--- config.mk ---
export PLATFORM = asap7
export DESIGN_NAME = a_decoder_scan
export DESIGN_NICKNAME = d
export VERILOG_FILES = /design/src/rtl/a_decoder_scan.sv
export SDC_FILE = /design/constraint.sdc
export NUM_CORES = 1
export LEC_CHECK = 0
export BUFFER_PORTS_ARGS = -buffer_cell BUFx2_ASAP7_75t_R
export CAP_MARGIN = 10
export CORE_MARGIN = 1
export CORE_UTILIZATION = 51
export CORNER = BC
export CTS_CLUSTER_DIAMETER = 8
export CTS_CLUSTER_SIZE = 10
export DETAILED_ROUTE_END_ITERATION = 12
export GPL_TIMING_DRIVEN = 0
export PLACE_DENSITY = 0.79
export REMOVE_ABC_BUFFERS = 1
export SYNTH_ARGS = -nofsm -noshare
export SYNTH_HDL_FRONTEND = slang
export SYNTH_SLANG_ARGS = --single-unit
--- constraint.sdc ---
# times in ps, capacitances in fF
create_clock -name clk_i -period 170 [get_ports clk_i]
set_input_delay 34 -clock clk_i [delete_from_list [all_inputs] [get_ports clk_i]]
set_output_delay 34 -clock clk_i [all_outputs]
set_load 10 [all_outputs]
--- src/rtl/a_decoder_scan.sv ---
// 1-of-N active-low decoder with three enables and an auto-scan mode
// that walks the low output through every index, holding each one for a programmable dwell.
module a_decoder_scan #(
  parameter int SEL_W   = 3,
  parameter int DWELL_W = 8,
  localparam int N_OUT  = 2**SEL_W
) (
  input  logic               clk_i,
  input  logic               rst_i,
  input  logic [SEL_W-1:0]   sel_i,
  input  logic               g1_en_i,
  input  logic               g2a_en_n_i,
  input  logic               g2b_en_n_i,
  input  logic               mode_i,
  input  logic [DWELL_W-1:0] dwell_i,
  output logic [N_OUT-1:0]   yn_o,
  output logic [SEL_W-1:0]   sel_o,
  output logic               active_o,
  output logic               wrap_o
);

  typedef enum logic [1:0] {
    IDLE   = 2'd0,
    DIRECT = 2'd1,
    SCAN   = 2'd2
  } state_t;

  localparam logic [N_OUT-1:0] ONE_HOT_BASE = N_OUT'(1);
  localparam logic [SEL_W-1:0] LAST_IDX     = '1;

  state_t               state_q, state_nxt;
  logic [SEL_W-1:0]     index_q, index_nxt;
  logic [DWELL_W-1:0]   cnt_q, cnt_nxt;
  logic [N_OUT-1:0]     yn_nxt;
  logic [SEL_W-1:0]     sel_nxt;
  logic                 active_nxt;
  logic                 wrap_nxt;
  logic                 enable_s;

  assign enable_s = g1_en_i & ~g2a_en_n_i & ~g2b_en_n_i;

  // Outputs are computed for the state being entered, so they appear one edge after the inputs.
  always_comb begin
    state_nxt  = IDLE;
    index_nxt  = index_q;
    cnt_nxt    = cnt_q;
    yn_nxt     = '1;
    sel_nxt    = sel_o;
    active_nxt = 1'b0;
    wrap_nxt   = 1'b0;

    if (enable_s) begin
      state_nxt = mode_i ? SCAN : DIRECT;
    end

    unique case (state_nxt)
      DIRECT: begin
        index_nxt  = sel_i;
        cnt_nxt    = '0;
        yn_nxt     = ~(ONE_HOT_BASE << sel_i);
        sel_nxt    = sel_i;
        active_nxt = 1'b1;
      end
      SCAN: begin
        if (state_q != SCAN) begin
          index_nxt = sel_i;
          cnt_nxt   = dwell_i;
        end else if (cnt_q != '0) begin
          cnt_nxt = cnt_q - DWELL_W'(1);
        end else begin
          // Only a genuine advance out of the last index counts as a wrap.
          index_nxt = index_q + SEL_W'(1);
          cnt_nxt   = dwell_i;
          wrap_nxt  = (index_q == LAST_IDX);
        end
        yn_nxt     = ~(ONE_HOT_BASE << index_nxt);
        sel_nxt    = index_nxt;
        active_nxt = 1'b1;
      end
      default: begin
        yn_nxt = '1;
      end
    endcase
  end

  always_ff @(posedge clk_i) begin
    if (rst_i) begin
      state_q  <= IDLE;
      index_q  <= '0;
      cnt_q    <= '0;
      yn_o     <= '1;
      sel_o    <= '0;
      active_o <= 1'b0;
      wrap_o   <= 1'b0;
    end else begin
      state_q  <= state_nxt;
      index_q  <= index_nxt;
      cnt_q    <= cnt_nxt;
      yn_o     <= yn_nxt;
      sel_o    <= sel_nxt;
      active_o <= active_nxt;
      wrap_o   <= wrap_nxt;
    end
  end

endmodule

==> flow_metrics.py, run 1 <==
metrics = {
    "timing": {
        "setup_slack_ps": -17.16,
        "rsz0062_at_grt": "yes",
        "fmax_ghz": 5.343,
        "fin_crit_sh": 1.101,
        "hold_slack_ps": 10.15,
        "slew_headroom": 0.8233,
        "worstMarginPinSlew_ps": 56.56,
        "drv_slew": 0,
        "fin_worst_skew_ps": 3.615,
        "finalSetupViolCount": 19,
        "fin_crit_ps": 187.2,
        "setup-tns-final_ps": -202.0,
        "hold_viol": 0,
    },
    "global_routing": {
        "grt_pass1_vias": 1647,
        "grt_first_pass_wirelength_um": 736,
        "track_usage": 0.08212,
        "grt_max_degree": 13,
        "grt_remaining_overflow": 0,
    },
    "floorplan": {
        "fp.dieW_um": 8.509,
        "dieArea_um2": 72.40,
        "ios": 30,
        "row_count": 23,
        "start_util": 0.5370,
        "coreArea_um2": 40.24,
        "die_h_um": 8.509,
    },
    "hold_path": {
        "min_path_cells": 2,
        "min_to": "cnt_q[6]$_SDFFE_PP0P_",
        "worstHoldStart": "rst_i",
        "hp-class": "primary input to flip-flop",
    },
    "cells_and_area": {
        "diodes": 0,
        "finalNetCount": 243,
        "syn2layout_area_growth_pct": 25.98,
        "layout-drive-gt1-share": 0.4756,
    },
    "clocking": {
        "hold_buffers": 0,
        "clock_latency_ps": 37,
        "clockRootBuffer": "BUFx2",
        "clockBufferDepth": 2,
        "numCtsBuffers": 3,
        "cts_sinks": 23,
        "cts_tree": "done",
        "clk_pin_slew_worst_paths_ps": 30,
        "htreeDepth": 1,
    },
    "setup_path": {
        "crit_family": "simple AND/OR/NAND/NOR gates",
        "crit_arrival_ps": 215,
        "cp_cell_sequence": "AND4x2, AND3x4, AND4x1, OA31x2, OR5x1",
        "reg2reg_depth": 5,
        "crit_fanout": 6,
        "cp_num_buf_inv": 0,
        "crit_type": "flip-flop to flip-flop",
        "r2r-end": "yn_o[3]$_SDFF_PP1_",
        "cp_slowest_cell": "DFFHQNx2",
        "cp.required_ps": 198,
        "r2r_slack_ps": -17,
        "cp-end-kind": "flip-flop",
        "timing.rr.start": "cnt_q[0]$_SDFFE_PP0P_",
        "start_kind": "flip-flop",
        "critPathMaxStageDelay_ps": 54,
    },
    "power_and_ir_drop": {
        "power_frac_clock": 0.230,
        "ir_drop_v": 0.005164,
        "switchingPower_uw": 125.7,
        "power_frac_comb": 0.255,
        "seqPwrFrac": 0.516,
        "power_leakage_nw": 19.33,
        "switching_share": 0.3031,
        "cellPowerDensity_nw_per_um2": 15240,
        "internal_power_uw": 289.0,
    },
    "place": {
        "numPortBuffers": 29,
        "hpwl_um": 348.1,
        "gp_congestion": 0.4671,
    },
    "routing": {
        "vias": 1871,
        "drt_first_pass_iters": 2,
        "ant_nets": 0,
        "drc": 0,
        "drt_iter0_markers": 70,
        "vias_per_cell": 6.904,
        "wl_per_cell_um": 1.801,
        "wl_um": 488,
    },
    "synthesis": {
        "synth_area_um2": 21.61,
        "synth_seq_cells": 23,
        "synthCells": 178,
        "yosysWarnings": 1,
        "synth_area_per_cell_um2": 0.1214,
        "ys_seq_area_frac": 0.3104,
        "synth_cell_types": 36,
    },
    "status": {
        "outcome": "finished, violations left",
        "violations": "negative setup slack",
    },
    "run": {
        "max_cap_violations": 0,
    },
}
cell families (layout without fill, tap and decap cells):
logic type | count (synthesis) | count (layout) | synth area share
compound gates | 52 | 52 | 0.2780
xor+xnor | 1 | 1 | 0.007422
buf+inv | 31 | 78 | 0.07557
flops | 23 | 23 | 0.3104
simple gates | 71 | 71 | 0.3286
Yosys cell counts:
cell type   n  area share
AND2x2      7       0.028
AND2x4      1      0.0067
AND3x1     17       0.069
AND3x2      1      0.0047
AND4x1      4       0.019
AND4x2      1      0.0054
AND5x1      2       0.011
AND5x2      1       0.013
AO211x2     1       0.011
AO21x1     11       0.045
AO221x1     3       0.020
AO22x1      1      0.0061
AO32x1      2       0.011
AOI211x1    1      0.0081
AOI21x1     6       0.032
BUFx2       1      0.0034
BUFx3       3       0.012
BUFx6f      1      0.0067
DFFHQNx1   23        0.31
INVx1      25       0.051
INVx2       1      0.0027
NAND2x1     7       0.028
NAND3x2     1       0.013
NOR2x1      6       0.024
NOR2x2      1      0.0067
OA211x2     4       0.022
OA21x2     16       0.076
OA31x2      1       0.010
OA33x2      3       0.020
OAI21x1     2       0.011
OAI22x1     1      0.0067
OR2x2       3       0.012
OR3x1       8       0.032
OR4x1       8       0.038
OR5x1       3       0.016
XOR2x2      1      0.0074
stage by stage:
stage                     utilization  instance area (um^2)  total power, mW  cells  worst slack [ps]
final                          0.6764                 27.22           0.4147    271            -17.16
after floorplan                     -                 21.13           0.2870    173            -25.73
after detailed placement       0.6109                 24.58           0.3103    248            -34.65
after CTS                      0.6362                 25.60           0.4022    257            -21.02
after global placement         0.6109                 24.58           0.3093    248            -34.09
after global routing           0.6764                 27.22           0.4232    271            -20.63
layout by cell type (no fill, tap or decap), drive strengths merged, types with 4 or more instances in the layout:
| master | synthesis | final |
|---|---|---|
| BUF | 5 | 52 |
| INV | 26 | 26 |
| DFFHQN | 23 | 23 |
| AND3 | 18 | 18 |
| OA21 | 16 | 16 |
| AO21 | 11 | 11 |
| OR3 | 8 | 8 |
| OR4 | 8 | 8 |
| AND2 | 8 | 8 |
| NAND2 | 7 | 7 |
| NOR2 | 7 | 7 |
| AOI21 | 6 | 6 |
| AND4 | 5 | 5 |
| OA211 | 4 | 4 |
power groups by stage:
stage / Clock, mW / Sequential [mW] / Combinational (mW)
final: 0.0953 / 0.214 / 0.106
after CTS: 0.0956 / 0.214 / 0.0928
after global routing: 0.100 / 0.214 / 0.109
after detailed placement: 0 / 0.222 / 0.0879
after floorplan: 0 / 0.222 / 0.0653
after global placement: 0 / 0.222 / 0.0871
state kept, by name (all words and copies together), names as in the netlist:
register and cells:
cnt_q 8, yn_o 8, index_q 3, state_q 2, active_o 1, wrap_o 1
final cells by class:
cell class	count	area [um^2]
Tap cell	46	1.341
Clock buffer	4	0.2916
Fill cell	203	13.02
Inverter	26	1.181
Sequential cell	23	6.794
Timing Repair Buffer	48	3.864
Multi-Input combinational cell	124	13.75
worst max path at each step:
stage,startpoint,cells past startpoint,end
floorplan,cnt_q[6]$_SDFFE_PP0P_,5,index_q[2]$_SDFFE_PP0P_
global placement,cnt_q[6]$_SDFFE_PP0P_,5,index_q[2]$_SDFFE_PP0P_
detailed placement,cnt_q[6]$_SDFFE_PP0P_,5,index_q[2]$_SDFFE_PP0P_
CTS,cnt_q[0]$_SDFFE_PP0P_,5,yn_o[3]$_SDFF_PP1_
global route,cnt_q[0]$_SDFFE_PP0P_,5,yn_o[3]$_SDFF_PP1_
finish,cnt_q[0]$_SDFFE_PP0P_,5,yn_o[3]$_SDFF_PP1_
metal layers:
metal	wire, um	GRT usage	share of wire	vias to the layer above
M4	58	0.02085	0.12	20
M6	0	0	0	0
M5	19	0.02813	0.039	0
M1	-	-	-	746
M3	238	0.1699	0.49	149
M7	0	0	0	-
M2	171	0.1791	0.35	956
what timing repair did:
item,CTS,global route
pin swaps,9,3
setup buffers,5,14
gates resized for setup,11,8
setup endpoints to repair,22,21
Note: power is estimated with default switching activity, not from simulation.
==> run 2, diff against run 1 <==
--- a/config.mk
+++ b/config.mk
@@ -14,7 +14,7 @@
 export CTS_CLUSTER_SIZE = 10
 export DETAILED_ROUTE_END_ITERATION = 12
 export GPL_TIMING_DRIVEN = 0
-export PLACE_DENSITY = 0.79
+export PLACE_DENSITY = 0.9
 export REMOVE_ABC_BUFFERS = 1
 export SYNTH_ARGS = -nofsm -noshare
 export SYNTH_HDL_FRONTEND = slang
==> flow_metrics.py, run 2 (synthesis gave the netlist of run 1 again) <==
metrics = {
    "status": {
        "outcome": "finished, violations left",
        "violations": "negative setup slack",
    },
    "setup_path": {
        "cp.required_ps": 202,
        "crit_type": "flip-flop to flip-flop",
        "cp-end-kind": "flip-flop",
        "start_kind": "flip-flop",
        "crit_fanout": 6,
        "crit_arrival_ps": 218,
    },
    "power_and_ir_drop": {
        "internal_power_uw": 325.3,
        "seqPwrFrac": 0.467,
        "ir_drop_v": 0.004794,
        "power_leakage_nw": 20.25,
        "power_frac_comb": 0.243,
        "switchingPower_uw": 131.7,
        "cellPowerDensity_nw_per_um2": 16450,
        "switching_share": 0.2882,
        "power_frac_clock": 0.290,
    },
    "timing": {
        "fin_crit_ps": 185.7,
        "worstMarginPinSlew_ps": 58.56,
        "fin_crit_sh": 1.092,
        "finalSetupViolCount": 16,
        "setup_slack_ps": -15.68,
        "hold_viol": 0,
        "fmax_ghz": 5.386,
        "slew_headroom": 0.8170,
        "drv_slew": 0,
        "rsz0062_at_grt": "yes",
        "hold_slack_ps": 10.20,
        "fin_worst_skew_ps": 2.917,
    },
    "hold_path": {
        "hp-class": "primary input to flip-flop",
    },
    "floorplan": {
        "start_util": 0.5370,
        "row_count": 23,
        "ios": 30,
        "dieArea_um2": 72.40,
        "fp.dieW_um": 8.509,
        "coreArea_um2": 40.24,
        "die_h_um": 8.509,
    },
    "clocking": {
        "clock_latency_ps": 37,
        "htreeDepth": 1,
        "hold_buffers": 0,
        "clockBufferDepth": 2,
        "clockRootBuffer": "BUFx2",
        "numCtsBuffers": 3,
        "clk_pin_slew_worst_paths_ps": 31,
        "cts_sinks": 23,
        "cts_tree": "done",
    },
    "cells_and_area": {
        "layout-drive-gt1-share": 0.4889,
        "multi_input_area_um2": 13.85,
        "syn2layout_area_growth_pct": 28.54,
        "regArea_um2": 6.809,
        "finalNetCount": 243,
        "top_regs": "cnt_q (8), yn_o (8), index_q (3)",
        "final_common_cell": "BUFx2",
        "fillCellCount": 198,
        "mostFrequentLayoutCells": "BUFx2, INVx1, BUFx3",
        "diodes": 0,
        "final_area_um2": 27.77,
    },
    "place": {
        "hpwl_um": 323,
        "numPortBuffers": 29,
        "placed_area_um2": 24.58,
        "gp_congestion": 0.4713,
    },
    "routing": {
        "vias_per_cell": 7.221,
        "vias": 1957,
        "wl_per_cell_um": 1.834,
        "drc": 0,
        "wl_um": 497,
        "drt_first_pass_iters": 2,
        "drt_iter0_markers": 45,
        "ant_nets": 0,
    },
    "global_routing": {
        "grt_max_degree": 14,
        "grt_pass1_vias": 1760,
        "track_usage": 0.08672,
        "grt_first_pass_wirelength_um": 775,
        "grt_remaining_overflow": 0,
    },
    "run": {
        "max_cap_violations": 0,
    },
}
-- run 2: cell type report --
| type | count | share of cell area |
|---|---|---|
| Tap cell | 46 | 0.04829 |
| Timing Repair Buffer | 48 | 0.1480 |
| Multi-Input combinational cell | 124 | 0.4987 |
| Sequential cell | 23 | 0.2451 |
| Clock buffer | 4 | 0.01627 |
| Inverter | 26 | 0.04357 |
-- run 2: power groups by stage --
stage / Combinational (mW) / Clock, mW / Sequential (mW)
after floorplan: 0.0653 / 0 / 0.222
after detailed placement: 0.0878 / 0 / 0.222
after CTS: 0.104 / 0.133 / 0.214
final: 0.111 / 0.133 / 0.214
after global routing: 0.113 / 0.137 / 0.214
after global placement: 0.0872 / 0 / 0.222
-- run 2: metrics by stage --
step / total power [mW] / util / TNS [ps] / setup slack, ps / instances
global placement: 0.3094 / 0.6109 / -456.4 / -34.42 / 248
floorplan: 0.2870 / - / -294.8 / -25.73 / 173
CTS: 0.4512 / 0.6786 / -135.0 / -14.41 / 267
detailed placement: 0.3101 / 0.6109 / -472.6 / -35.98 / 248
global route: 0.4647 / 0.6902 / -217.5 / -19.01 / 271
finish: 0.4570 / 0.6902 / -160.7 / -15.68 / 271
-- run 2: path summary, 6_finish.rpt --
check / slack, ps / start / cells past startpoint / endpoint
worst max register to register: -16 / cnt_q[0]$_SDFFE_PP0P_ / 5 / index_q[2]$_SDFFE_PP0P_
worst max-delay path: -16 / cnt_q[0]$_SDFFE_PP0P_ / 5 / index_q[2]$_SDFFE_PP0P_
worst min-delay path: 10 / rst_i / 2 / cnt_q[6]$_SDFFE_PP0P_
worst min register to register: 55 / cnt_q[3]$_SDFFE_PP0P_ / 2 / cnt_q[3]$_SDFFE_PP0P_
-- run 2: repair_timing --
item,in CTS,in global routing
gates resized for setup,24,3
setup buffers,15,4
endpoints found under the setup margin,22,21
pin swaps,21,7
cloned,0,0
-- run 2: critical path: stages (launching register included) --
cell and delay (ps):
DFFHQNx2 54, AND4x2 37, AND3x4 24, AND4x1 22, OA31x2 25, OA21x2 17
-- run 2: metal layers --
metal / track usage / vias to the layer above / routed length, um
M2: 0.1807 / 1042 / 163
M7: 0 / - / 0
M3: 0.1883 / 149 / 254
M6: 0 / 0 / 0
M4: 0.02918 / 20 / 61
M5: 0.02063 / 0 / 16
M1: - / 746 / -
